==> src/rtl/multi_stat_counter.sv <==
// Multi-channel periodic event counter: per-channel window qualification, counting
// and PPS latching, followed by a registered channel-select readout.

module msc_channel #(
    parameter int COUNTER_WIDTH = 20,
    parameter int VALUE_WIDTH   = 16,
    parameter int SATURATE      = 1
) (
    input  logic                   clk_i,
    input  logic                   rst_n_i,
    input  logic                   count_i,
    input  logic                   count_ce_i,
    input  logic                   ch_en_i,
    input  logic                   pps_i,
    output logic [VALUE_WIDTH-1:0] lat_val,
    output logic                   lat_ovf
);
    logic [COUNTER_WIDTH-1:0] cnt;
    logic                     seen;
    logic                     ovf_run;
    logic                     hit;
    logic                     at_max;

    // An event coincident with the window strobe still belongs to the closing window.
    assign hit    = count_ce_i & (seen | count_i);
    assign at_max = &cnt;

    always_ff @(posedge clk_i or negedge rst_n_i) begin
        if (!rst_n_i) begin
            cnt     <= '0;
            seen    <= 1'b0;
            ovf_run <= 1'b0;
            lat_val <= '0;
            lat_ovf <= 1'b0;
        end else begin
            if (count_ce_i)
                seen <= 1'b0;
            else if (count_i)
                seen <= 1'b1;

            if (pps_i) begin
                lat_val <= cnt[COUNTER_WIDTH-1 -: VALUE_WIDTH];
                lat_ovf <= ovf_run | (hit & ch_en_i & at_max);
                cnt     <= (hit & ch_en_i) ? COUNTER_WIDTH'(1) : '0;
                ovf_run <= 1'b0;
            end else if (ch_en_i && hit) begin
                if (at_max) begin
                    ovf_run <= 1'b1;
                    if (SATURATE == 0)
                        cnt <= '0;
                end else begin
                    cnt <= cnt + COUNTER_WIDTH'(1);
                end
            end
        end
    end
endmodule

module multi_stat_counter #(
    parameter int NUM_CH        = 8,
    parameter int COUNTER_WIDTH = 20,
    parameter int VALUE_WIDTH   = 16,
    parameter int SEL_WIDTH     = 3,
    parameter int SATURATE      = 1
) (
    input  logic                   clk_i,
    input  logic                   rst_n_i,
    input  logic [NUM_CH-1:0]      count_i,
    input  logic                   count_ce_i,
    input  logic [NUM_CH-1:0]      ch_en_i,
    input  logic                   pps_i,
    input  logic [SEL_WIDTH-1:0]   sel_i,
    output logic [VALUE_WIDTH-1:0] value_o,
    output logic                   ovf_o,
    output logic                   latched_o
);
    localparam int NSEL = 2 ** SEL_WIDTH;

    logic [NUM_CH-1:0][VALUE_WIDTH-1:0] lat_val;
    logic [NUM_CH-1:0]                  lat_ovf;
    logic [NSEL-1:0][VALUE_WIDTH-1:0]   val_pad;
    logic [NSEL-1:0]                    ovf_pad;

    for (genvar g = 0; g < NUM_CH; g++) begin : g_ch
        msc_channel #(
            .COUNTER_WIDTH (COUNTER_WIDTH),
            .VALUE_WIDTH   (VALUE_WIDTH),
            .SATURATE      (SATURATE)
        ) u_ch (
            .clk_i      (clk_i),
            .rst_n_i    (rst_n_i),
            .count_i    (count_i[g]),
            .count_ce_i (count_ce_i),
            .ch_en_i    (ch_en_i[g]),
            .pps_i      (pps_i),
            .lat_val    (lat_val[g]),
            .lat_ovf    (lat_ovf[g])
        );
    end

    // Select space beyond NUM_CH is padded with zeros so the mux needs no range compare.
    for (genvar g = 0; g < NSEL; g++) begin : g_pad
        if (g < NUM_CH) begin : g_live
            assign val_pad[g] = lat_val[g];
            assign ovf_pad[g] = lat_ovf[g];
        end else begin : g_zero
            assign val_pad[g] = '0;
            assign ovf_pad[g] = 1'b0;
        end
    end

    always_ff @(posedge clk_i or negedge rst_n_i) begin
        if (!rst_n_i) begin
            value_o   <= '0;
            ovf_o     <= 1'b0;
            latched_o <= 1'b0;
        end else begin
            value_o   <= val_pad[sel_i];
            ovf_o     <= ovf_pad[sel_i];
            latched_o <= pps_i;
        end
    end
endmodule

==> config.mk <==
export PLATFORM = ihp-sg13g2
export DESIGN_NAME = multi_stat_counter
export DESIGN_NICKNAME = d
export VERILOG_FILES = /design/src/rtl/multi_stat_counter.sv
export SDC_FILE = /design/constraint.sdc
export NUM_CORES = 1
export LEC_CHECK = 0
export ABC_AREA = 1
export ABC_CLOCK_PERIOD_IN_PS = 4000
export BUFFER_PORTS_ARGS = -buffer_cell sg13g2_buf_1
export CORE_MARGIN = 20
export CORE_UTILIZATION = 45
export DETAILED_ROUTE_END_ITERATION = 10
export GPL_ROUTABILITY_DRIVEN = 0
export GPL_TIMING_DRIVEN = 0
export SLEW_MARGIN = 20
export SYNTH_ARGS = -nofsm -noshare
export SYNTH_HDL_FRONTEND = slang
export SYNTH_SLANG_ARGS = --single-unit
export TNS_END_PERCENT = 30
==> constraint.sdc <==
create_clock -name clk_i -period 4 [get_ports clk_i]
set_input_delay 0.4 -clock clk_i [delete_from_list [all_inputs] [get_ports clk_i]]
set_output_delay 0.4 -clock clk_i [all_outputs]
set_load 0.05 [all_outputs]
==> flow_metrics.py, run 1 <==
metrics = {
    "timing": {
        "finalSetupViolations": 0,
        "slew_headroom_pct": 83.5,
        "grt_setup_unrepaired": "false",
        "final_max_slew_viol_count": 0,
        "timing.hold.ws_ps": 220,
        "max_freq_ghz": 0.347,
        "worst_pin_slew_ps": 414,
        "skew_ps": 12.6,
        "post-route-period-util_pct": 72.1,
        "hold_viol": 0,
        "fanout_violations": 0,
        "period_minus_slack_ps": 2880,
    },
    "clock_network": {
        "numCtsBuffers": 51,
        "cts_hold_buf": 0,
        "cts_tree": "done",
        "path_clk_slew_ps": 30,
        "post_cts_resized": 0,
        "cts_max_level": 3,
        "clock_latency_ps": 330,
        "cts_sinks": 330,
        "cts_buffer_depth": 3,
        "clockRootBuffer": "buf_8",
        "cts_setup_buffers": 0,
    },
    "synth": {
        "synth_comb_area_leader": "simple AND/OR/NAND/NOR gates",
        "synth-seq-cells": 330,
        "mappedNetlistNets": 2180,
        "yosys.area_share.simple_pct": 28.9,
        "post-synth-top-area-cell": "dfrbpq_1",
        "avgSynthCellArea_um2": 14.6,
        "synth_top_area_share_pct": 51.2,
        "seq_area_frac_synth_pct": 51.2,
        "ys_top_cells_by_area": "dfrbpq_1 (51%), nand2_1 (11%), nand3_1 (4.9%)",
        "synthMuxAreaShare_pct": 1.90,
        "ys_warn_count": 1,
        "netlist_area_um2": 31600,
        "synth_compound_area_share_pct": 8.17,
        "ys_types": 27,
        "syn_inst": 2157,
        "synth-xor-area-share_pct": 0.138,
    },
    "routing": {
        "wl_per_cell_um": 29.3,
        "vias": 15400,
        "route.antenna.remaining_nets": 0,
        "drt_pass1_iterations": 7,
        "totalWireLength_um": 70900,
        "drc_errors": 0,
        "first_iter_violations": 949,
        "avgViaCountPerCell": 6.36,
    },
    "floorplanning": {
        "placementRows": 69,
        "start_util_pct": 45.8,
        "ioPinCount": 41,
        "die-area_um2": 92900,
        "core_um2": 69000,
        "n_tap_cell": 0,
        "die_h_um": 305,
        "dieWidth_um": 305,
    },
    "finish": {
        "final_core_utilization_pct": 51.5,
        "syn_to_final_growth_pct": 12.5,
        "layout_common_cells": "nand2_1 (465), buf_1 (345), dfrbpq_1 (330)",
        "nets": 2443,
        "fillers": 3977,
        "drive_gt1_share_pct": 7.05,
        "antenna_cells": 0,
        "fin_area_um2": 35500,
        "finalNonFillerCells": 2425,
        "final_common_cell": "nand2_1",
    },
    "setup_path": {
        "path_max_fanout": 8,
        "endpoint_kind": "flip-flop",
        "worstPathArrival_ps": 3090,
        "critPathLaunch": "g_ch[5].u_ch.cnt[0]",
        "reg2reg_from": "g_ch[5].u_ch.cnt[0]",
        "crit_type": "reg2reg",
        "critPathLaunchType": "flip-flop",
        "required_ps": 4210,
    },
    "grt": {
        "grt.metal4_usage_pct": 0.399,
        "gr-usage-metal3_pct": 15.9,
        "grt_util_all_layers_pct": 9.87,
        "first_global_vias": 15100,
        "grt_max_degree": 9,
        "use_metal2_pct": 24.0,
        "grt-ovfl-total": 0,
        "grt_antenna_before_repair": 0,
        "grt_pass1_wl_um": 108000,
        "gr-max-usage-layer": "Metal2",
    },
    "placed_design": {
        "numPortBuffers": 37,
        "place_inst": 2367,
        "dpl_cell_area_um2": 33100,
        "place_hpwl_um": 55800,
    },
    "power": {
        "power_density_nw_per_um2": 224,
        "p_total_uw": 7950,
        "p_leak_uw": 2.26,
        "ir_drop_mv": 14.5,
    },
    "flow_run": {
        "maxCapViolCount": 0,
    },
    "status": {
        "status": "complete, no violations",
    },
    "min_path": {
        "min_path_type": "in2reg",
        "hp-start": "pps_i",
    },
}
## cell families (layout without fill, tap and decap cells)
kind of cell,Yosys count,after routing
XOR/XNOR,3,3
AO/OA/AOI/OAI,278,278
AND/OR/NAND/NOR,1103,1103
multiplexers,33,33
flip-flops,330,330
buffers and inverters,410,678
## routing by layer
metal	vias to the layer above	wire (um)
Metal1	7739	-
Metal2	7191	35700
Metal3	481	31900
Metal4	0	3370
Metal5	-	0
## final cells by class
class / count / area (um^2) / area share, %
multi-input cells: 1417 / 12300 / 34.7
clock buffers: 58 / 2430 / 6.85
flip-flops and latches: 330 / 16200 / 45.5
inverters: 228 / 1250 / 3.51
plain buffers: 182 / 1820 / 5.11
repair buffers: 210 / 1520 / 4.29
## sequential cells by signal, summed over array words and instances, names as in the netlist
signal,flops
g_ch.u_ch.ovf_run,8
latched_o,1
value_o,16
ovf_o,1
g_ch.u_ch.cnt,160
g_ch.u_ch.seen,8
g_ch.u_ch.lat_ovf,8
g_ch.u_ch.lat_val,128
## Yosys cell counts
master / number
a21oi_1: 111
a22oi_1: 32
and2_1: 10
buf_1: 135
buf_16: 1
buf_2: 4
buf_4: 26
buf_8: 16
dfrbpq_1: 330
inv_1: 224
inv_2: 4
mux2_1: 33
nand2_1: 465
nand2_2: 28
nand2b_1: 24
nand3_1: 171
nand3b_1: 4
nand4_1: 22
nor2_1: 204
nor2_2: 4
nor2b_1: 8
nor2b_2: 4
nor3_1: 131
nor3_2: 26
nor4_1: 2
o21ai_1: 135
xnor2_1: 3
## final timing paths
kind / cells past startpoint / slack, ps / end
max: 19 / 1120 / g_ch[5].u_ch.cnt[17]
min: 1 / 220 / latched_o
max reg2reg: 19 / 1120 / g_ch[5].u_ch.cnt[17]
min reg2reg: 2 / 290 / g_ch[7].u_ch.cnt[8]
max in group asynchronous: 6 / 2450 / g_ch[5].u_ch.lat_val[1]
min in group asynchronous: 3 / 790 / g_ch[5].u_ch.lat_val[11]
## per-stage QoR
stage                      TNS, ps  setup WS [ps]
final                            0           1120
after global routing             0            874
after CTS                        0           1140
after detailed placement         0           1140
after global placement    -1458920          -4610
after floorplan                  0           2020
## critical path, cell delays in order, from the launching register on
cell and delay [ps]:
dfrbpq_1 210, nand2_2 90, nor3_2 150, nand4_1 200, nor3_2 180, nand4_1 270
nor3_2 210, nand3_1 230, nor3_2 150, nand3_1 100, buf_4 110, nand2_2 40
buf_8 70, buf_1 180, nand2_2 90, buf_8 110, buf_16 70, buf_1 200
nand2_2 70, nand2_2 50
## power breakdown
part	switching, uW	internal (uW)
clock	1000	1930
combinational	307	128
sequential	27.9	4550
total	1340	6610
Power figures use the tool's default switching activity.
==> run 2, diff against run 1 <==
--- a/config.mk
+++ b/config.mk
@@ -6,7 +6,7 @@
 export NUM_CORES = 1
 export LEC_CHECK = 0
 export ABC_AREA = 1
-export ABC_CLOCK_PERIOD_IN_PS = 4000
+export ABC_CLOCK_PERIOD_IN_PS = 2800
 export BUFFER_PORTS_ARGS = -buffer_cell sg13g2_buf_1
 export CORE_MARGIN = 20
 export CORE_UTILIZATION = 45
==> constraint.sdc (replaced) <==
create_clock -name clk_i -period 2.8 [get_ports clk_i]
set_input_delay 0.28 -clock clk_i [delete_from_list [all_inputs] [get_ports clk_i]]
set_output_delay 0.28 -clock clk_i [all_outputs]
set_load 0.05 [all_outputs]
==> flow_metrics.py, run 2 (synthesized netlist as in run 1, its figures left out) <==
metrics = {
    "timing": {
        "finalSetupViolations": 0,
        "max_freq_ghz": 0.371,
        "worst_pin_slew_ps": 409,
        "grt_setup_unrepaired": "true",
        "timing.hold.ws_ps": 105,
        "skew_ps": 11.5,
        "post-route-period-util_pct": 96.2,
        "period_minus_slack_ps": 2690,
        "hold_viol": 0,
        "slew_headroom_pct": 83.7,
        "final_max_slew_viol_count": 0,
        "fanout_violations": 0,
    },
    "finish": {
        "syn_to_final_growth_pct": 13.3,
        "antenna_cells": 0,
        "layout_common_cells": "nand2_1 (464), buf_1 (356), dfrbpq_1 (330)",
        "top_register": "g_ch.u_ch.cnt",
        "largest_register_ffs": 160,
        "reg_top3": "g_ch.u_ch.cnt: 160 flops, g_ch.u_ch.lat_val: 128 flops, value_o: 16 flops",
        "final_common_cell": "nand2_1",
        "nets": 2470,
        "fillers": 3979,
        "fin_area_um2": 35800,
        "drive_gt1_share_pct": 7.75,
    },
    "setup_path": {
        "required_ps": 3000,
        "path_cells": "nand2_1 -> nor3_2 -> nand4_1 -> nor3_2 -> nand4_1 -> nor3_2 -> nand3_1 -> nor3_2 -> nand3_1 -> nand2_1 -> buf_8 -> buf_1 -> buf_4 -> buf_1 -> nand3_1 -> nand2_1",
        "endpoint_kind": "flip-flop",
        "path_max_fanout": 8,
        "cp_common_cell": "nor3_2",
        "worstPathArrival_ps": 2890,
        "crit_type": "reg2reg",
        "critPathLaunchType": "flip-flop",
        "slowest_stage": "nand4_1",
        "cp_slowest_stage_delay_ps": 230,
    },
    "grt": {
        "grt_pass1_wl_um": 108000,
        "grt-ovfl-total": 0,
        "grt_util_all_layers_pct": 9.87,
        "first_global_vias": 15100,
        "grt_antenna_before_repair": 0,
        "grt_max_degree": 9,
    },
    "floorplanning": {
        "n_tap_cell": 0,
        "start_util_pct": 45.8,
        "placementRows": 69,
        "ioPinCount": 41,
        "core_um2": 69000,
        "die-area_um2": 92900,
        "dieWidth_um": 305,
        "die_h_um": 305,
    },
    "routing": {
        "avgViaCountPerCell": 6.36,
        "wl_metal2_um": 35900,
        "drc_errors": 0,
        "totalWireLength_um": 71600,
        "vias": 15600,
        "route.metal3.wl_um": 32000,
        "dr_wl_metal4_um": 3730,
        "drt_pass1_iterations": 5,
        "route.antenna.remaining_nets": 0,
        "wl_per_cell_um": 29.2,
        "first_iter_violations": 932,
        "top_layer": "Metal5",
    },
    "power": {
        "ir_drop_mv": 20.7,
        "power_density_nw_per_um2": 318,
        "p_leak_uw": 2.25,
        "p_total_uw": 11400,
    },
    "clock_network": {
        "clock_latency_ps": 330,
        "cts_tree": "done",
        "cts_sinks": 330,
        "clockRootBuffer": "buf_8",
        "cts_max_level": 3,
        "cts_hold_buf": 0,
        "cts_buffer_depth": 3,
        "numCtsBuffers": 51,
        "path_clk_slew_ps": 30,
    },
    "placed_design": {
        "numPortBuffers": 37,
        "place_hpwl_um": 55800,
        "dpl_cell_area_um2": 33100,
    },
    "min_path": {
        "min_path_type": "in2reg",
    },
    "flow_run": {
        "maxCapViolCount": 0,
    },
    "status": {
        "status": "complete, no violations",
    },
}
## run 2: cell count changes in the layout (fill, tap and decap cells not counted)
| cell | change |
|---|---|
| nand2_1 | -1 |
| buf_2 | +15 |
| nor2b_1 | -2 |
| nand2_2 | +1 |
| buf_4 | +1 |
| nor2b_2 | +2 |
| buf_1 | +11 |
## run 2: layout make-up
cell class | count | area [um^2] | area share (%)
Sequential cell | 330 | 16200 | 45.2
Buffer | 182 | 1820 | 5.08
Timing Repair Buffer | 237 | 1750 | 4.91
Multi-Input combinational cell | 1417 | 12300 | 34.5
Clock buffer | 58 | 2430 | 6.81
Inverter | 228 | 1250 | 3.49
## run 2: timing repair
item / 4_1_cts / 5_1_grt
hold endpoints to repair: 0 / 0
cloned: 0 / 0
pin swaps: 1 / 16
resized for setup: 1 / 15
endpoints found under the setup margin: 14 / 67
setup buffers: 1 / 26
## run 2: final timing paths
check | start | endpoint | cells after the start | slack [ps]
min in group asynchronous | rst_n_i | g_ch[5].u_ch.lat_val[11] | 3 | 670
max in group asynchronous | rst_n_i | g_ch[5].u_ch.lat_val[1] | 6 | 1340
hold reg to reg | g_ch[7].u_ch.cnt[8] | g_ch[7].u_ch.cnt[8] | 2 | 290
setup / recovery | g_ch[6].u_ch.cnt[0] | g_ch[6].u_ch.cnt[11] | 16 | 110
hold / removal | pps_i | latched_o | 1 | 110
setup reg to reg | g_ch[6].u_ch.cnt[0] | g_ch[6].u_ch.cnt[11] | 16 | 110
## run 2: worst max-delay path, delay by kind of cell (launching register included)
kind | cells | cell delay (ps)
buf+inv | 4 | 600
simple gates | 12 | 1760
flops | 1 | 210
## run 2: through the flow
stage | util [%] | cells | setup TNS (ps) | worst slack (ps)
after floorplan | - | 2157 | 0 | 822
after detailed placement | 48.0 | 2367 | -369 | -55.6
after global placement | 46.1 | 2194 | -1815320 | -5690
after global routing | 51.8 | 2452 | -243 | -33.0
after CTS | 51.5 | 2426 | 0 | 28.0
final | 51.8 | 2452 | 0 | 106
## run 2: where the power goes
part,switching (uW),internal [uW]
clock network,1430,2760
registers,40.3,6500
logic,438,185
total,1910,9450
## run 2: routing by layer
| metal | vias to the layer above | track usage, % |
|---|---|---|
| Metal1 | 7786 | - |
| Metal2 | 7284 | 24.0 |
| Metal4 | 4 | 0.454 |
| Metal3 | 522 | 15.9 |
| Metal5 | - | 0 |
==> run 3, diff against run 2 <==
==> constraint.sdc (replaced) <==
create_clock -name clk_i -period 2.8 [get_ports clk_i]
set_input_delay 0.14 -clock clk_i [delete_from_list [all_inputs] [get_ports clk_i]]
set_output_delay 0.14 -clock clk_i [all_outputs]
set_load 0.05 [all_outputs]
==> flow_metrics.py, run 3 (synthesized netlist as in run 1, its figures left out) <==
metrics = {
    "routing": {
        "vias": 15600,
        "route.antenna.remaining_nets": 0,
        "drt_pass1_iterations": 4,
        "totalWireLength_um": 71700,
        "first_iter_violations": 996,
        "wl_per_cell_um": 29.1,
        "drc_errors": 0,
        "avgViaCountPerCell": 6.33,
    },
    "min_path": {
        "min_path_type": "in2reg",
    },
    "setup_path": {
        "critPathLaunchType": "flip-flop",
        "worstPathArrival_ps": 2890,
        "required_ps": 3000,
        "endpoint_kind": "flip-flop",
        "crit_type": "reg2reg",
        "path_max_fanout": 8,
    },
    "floorplanning": {
        "n_tap_cell": 0,
        "die_h_um": 305,
        "ioPinCount": 41,
        "core_um2": 69000,
        "dieWidth_um": 305,
        "placementRows": 69,
        "start_util_pct": 45.8,
        "die-area_um2": 92900,
    },
    "power": {
        "p_seq_share_pct": 57.5,
        "p_leak_uw": 2.24,
        "power_density_nw_per_um2": 317,
        "pwr-share-comb_pct": 5.5,
        "p_total_uw": 11400,
        "p_sw_share_pct": 16.9,
        "p_int_uw": 9450,
        "clockPowerShare_pct": 37.0,
        "p_sw_uw": 1920,
        "ir_drop_mv": 20.7,
    },
    "finish": {
        "reg_top3": "g_ch.u_ch.cnt: 160 flops, g_ch.u_ch.lat_val: 128 flops, value_o: 16 flops",
        "finalNonFillerCells": 2460,
        "nets": 2478,
        "syn_to_final_growth_pct": 13.7,
        "final_core_utilization_pct": 52.0,
        "top_register": "g_ch.u_ch.cnt",
        "antenna_cells": 0,
        "drive_gt1_share_pct": 7.72,
        "fillers": 3964,
        "layout_common_cells": "nand2_1 (464), buf_1 (356), dfrbpq_1 (330)",
        "largest_register_ffs": 160,
        "final_common_cell": "nand2_1",
        "fin_area_um2": 35900,
    },
    "timing": {
        "grt_setup_unrepaired": "true",
        "max_freq_ghz": 0.371,
        "slew_headroom_pct": 83.5,
        "hold_viol": 0,
        "totalNegativeSetupSlack_ps": 0,
        "period_minus_slack_ps": 2690,
        "fanout_violations": 0,
        "worst_pin_slew_ps": 414,
        "post-route-period-util_pct": 96.2,
        "skew_ps": 12.4,
        "final_max_slew_viol_count": 0,
        "finalSetupViolations": 0,
    },
    "clock_network": {
        "numCtsBuffers": 51,
        "path_clk_slew_ps": 30,
        "cts_buffer_depth": 3,
        "clockRootBuffer": "buf_8",
        "cts_sinks": 330,
        "cts_tree": "done",
        "clock_latency_ps": 330,
        "cts_max_level": 3,
    },
    "placed_design": {
        "numPortBuffers": 37,
        "place_inst": 2367,
        "place_hpwl_um": 55800,
        "dpl_cell_area_um2": 33100,
    },
    "grt": {
        "grt-ovfl-total": 0,
        "grt_pass1_wl_um": 108000,
        "grt_antenna_before_repair": 0,
        "first_global_vias": 15100,
        "grt_util_all_layers_pct": 9.88,
        "grt_max_degree": 9,
    },
    "flow_run": {
        "maxCapViolCount": 0,
    },
    "status": {
        "status": "complete, no violations",
    },
}
==> run 3: cell types whose count changed in the layout (fill, tap and decap cells not counted) <==
cell / previous run / this run
dlygate4sd3_1: 0 / 8
==> run 3: final cells by class <==
type,instances,area [um^2],share of cell area (%)
flip-flops and latches,330,16200,45.0
inverters,228,1250,3.48
multi-input cells,1417,12300,34.4
plain buffers,182,1820,5.06
clock buffers,58,2430,6.78
repair buffers,245,1890,5.25
==> run 3: power by group through the flow <==
| stage | registers [uW] | clock network [uW] | logic (uW) |
|---|---|---|---|
| floorplan | 6620 | 0 | 295 |
| global placement | 6750 | 0 | 542 |
| detailed placement | 6590 | 0 | 619 |
| CTS | 6540 | 4210 | 629 |
| global route | 6540 | 4370 | 690 |
| finish | 6540 | 4200 | 631 |
==> run 3: stage by stage <==
step | worst slack [ps] | hold slack (ps)
2_1_floorplan | 822 | 172
3_3_place_gp | -5550 | 275
3_5_place_dp | -55.6 | 285
4_1_cts | 28.0 | 69.9
5_1_grt | -33.0 | 64.6
6_report | 106 | 95.1
==> run 3: path summary, 6_finish.rpt <==
path	startpoint	endpoint	slack, ps	cells after the start
max reg2reg	g_ch[6].u_ch.cnt[0]	g_ch[6].u_ch.cnt[11]	110	16
max	g_ch[6].u_ch.cnt[0]	g_ch[6].u_ch.cnt[11]	110	16
min in group asynchronous	rst_n_i	g_ch[5].u_ch.lat_val[11]	520	3
min	count_i[7]	g_ch[7].u_ch.seen	100	3
max in group asynchronous	rst_n_i	g_ch[5].u_ch.lat_val[1]	1500	6
min reg2reg	g_ch[7].u_ch.cnt[8]	g_ch[7].u_ch.cnt[8]	290	2
==> run 3: layer usage <==
metal   routed length, um  part of all wire (%)  vias to the layer above  global-route usage (%)
Metal5                 49                 0.068                        -                       0
Metal4               3610                   5.0                        6                   0.454
Metal3              32000                    45                      467                    15.9
Metal2              36100                    50                     7296                    24.0
Metal1                  -                     -                     7802                       -
==> run 3: worst max-delay path, stage by stage (launching register included) <==
cell and delay, ps:
dfrbpq_1 210, nand2_1 110, nor3_2 140, nand4_1 220
nor3_2 170, nand4_1 230, nor3_2 200, nand3_1 150
nor3_2 140, nand3_1 100, nand2_1 80, buf_8 100
buf_1 170, buf_4 150, buf_1 180, nand3_1 130
nand2_1 80
==> run 3: what timing repair did <==
action	CTS	global route
setup buffers	1	26
hold buffers	8	0
gates cloned	0	0
pin swaps	1	16
endpoints found under the hold margin	8	0
setup endpoints to repair	14	67
resized for setup	1	15
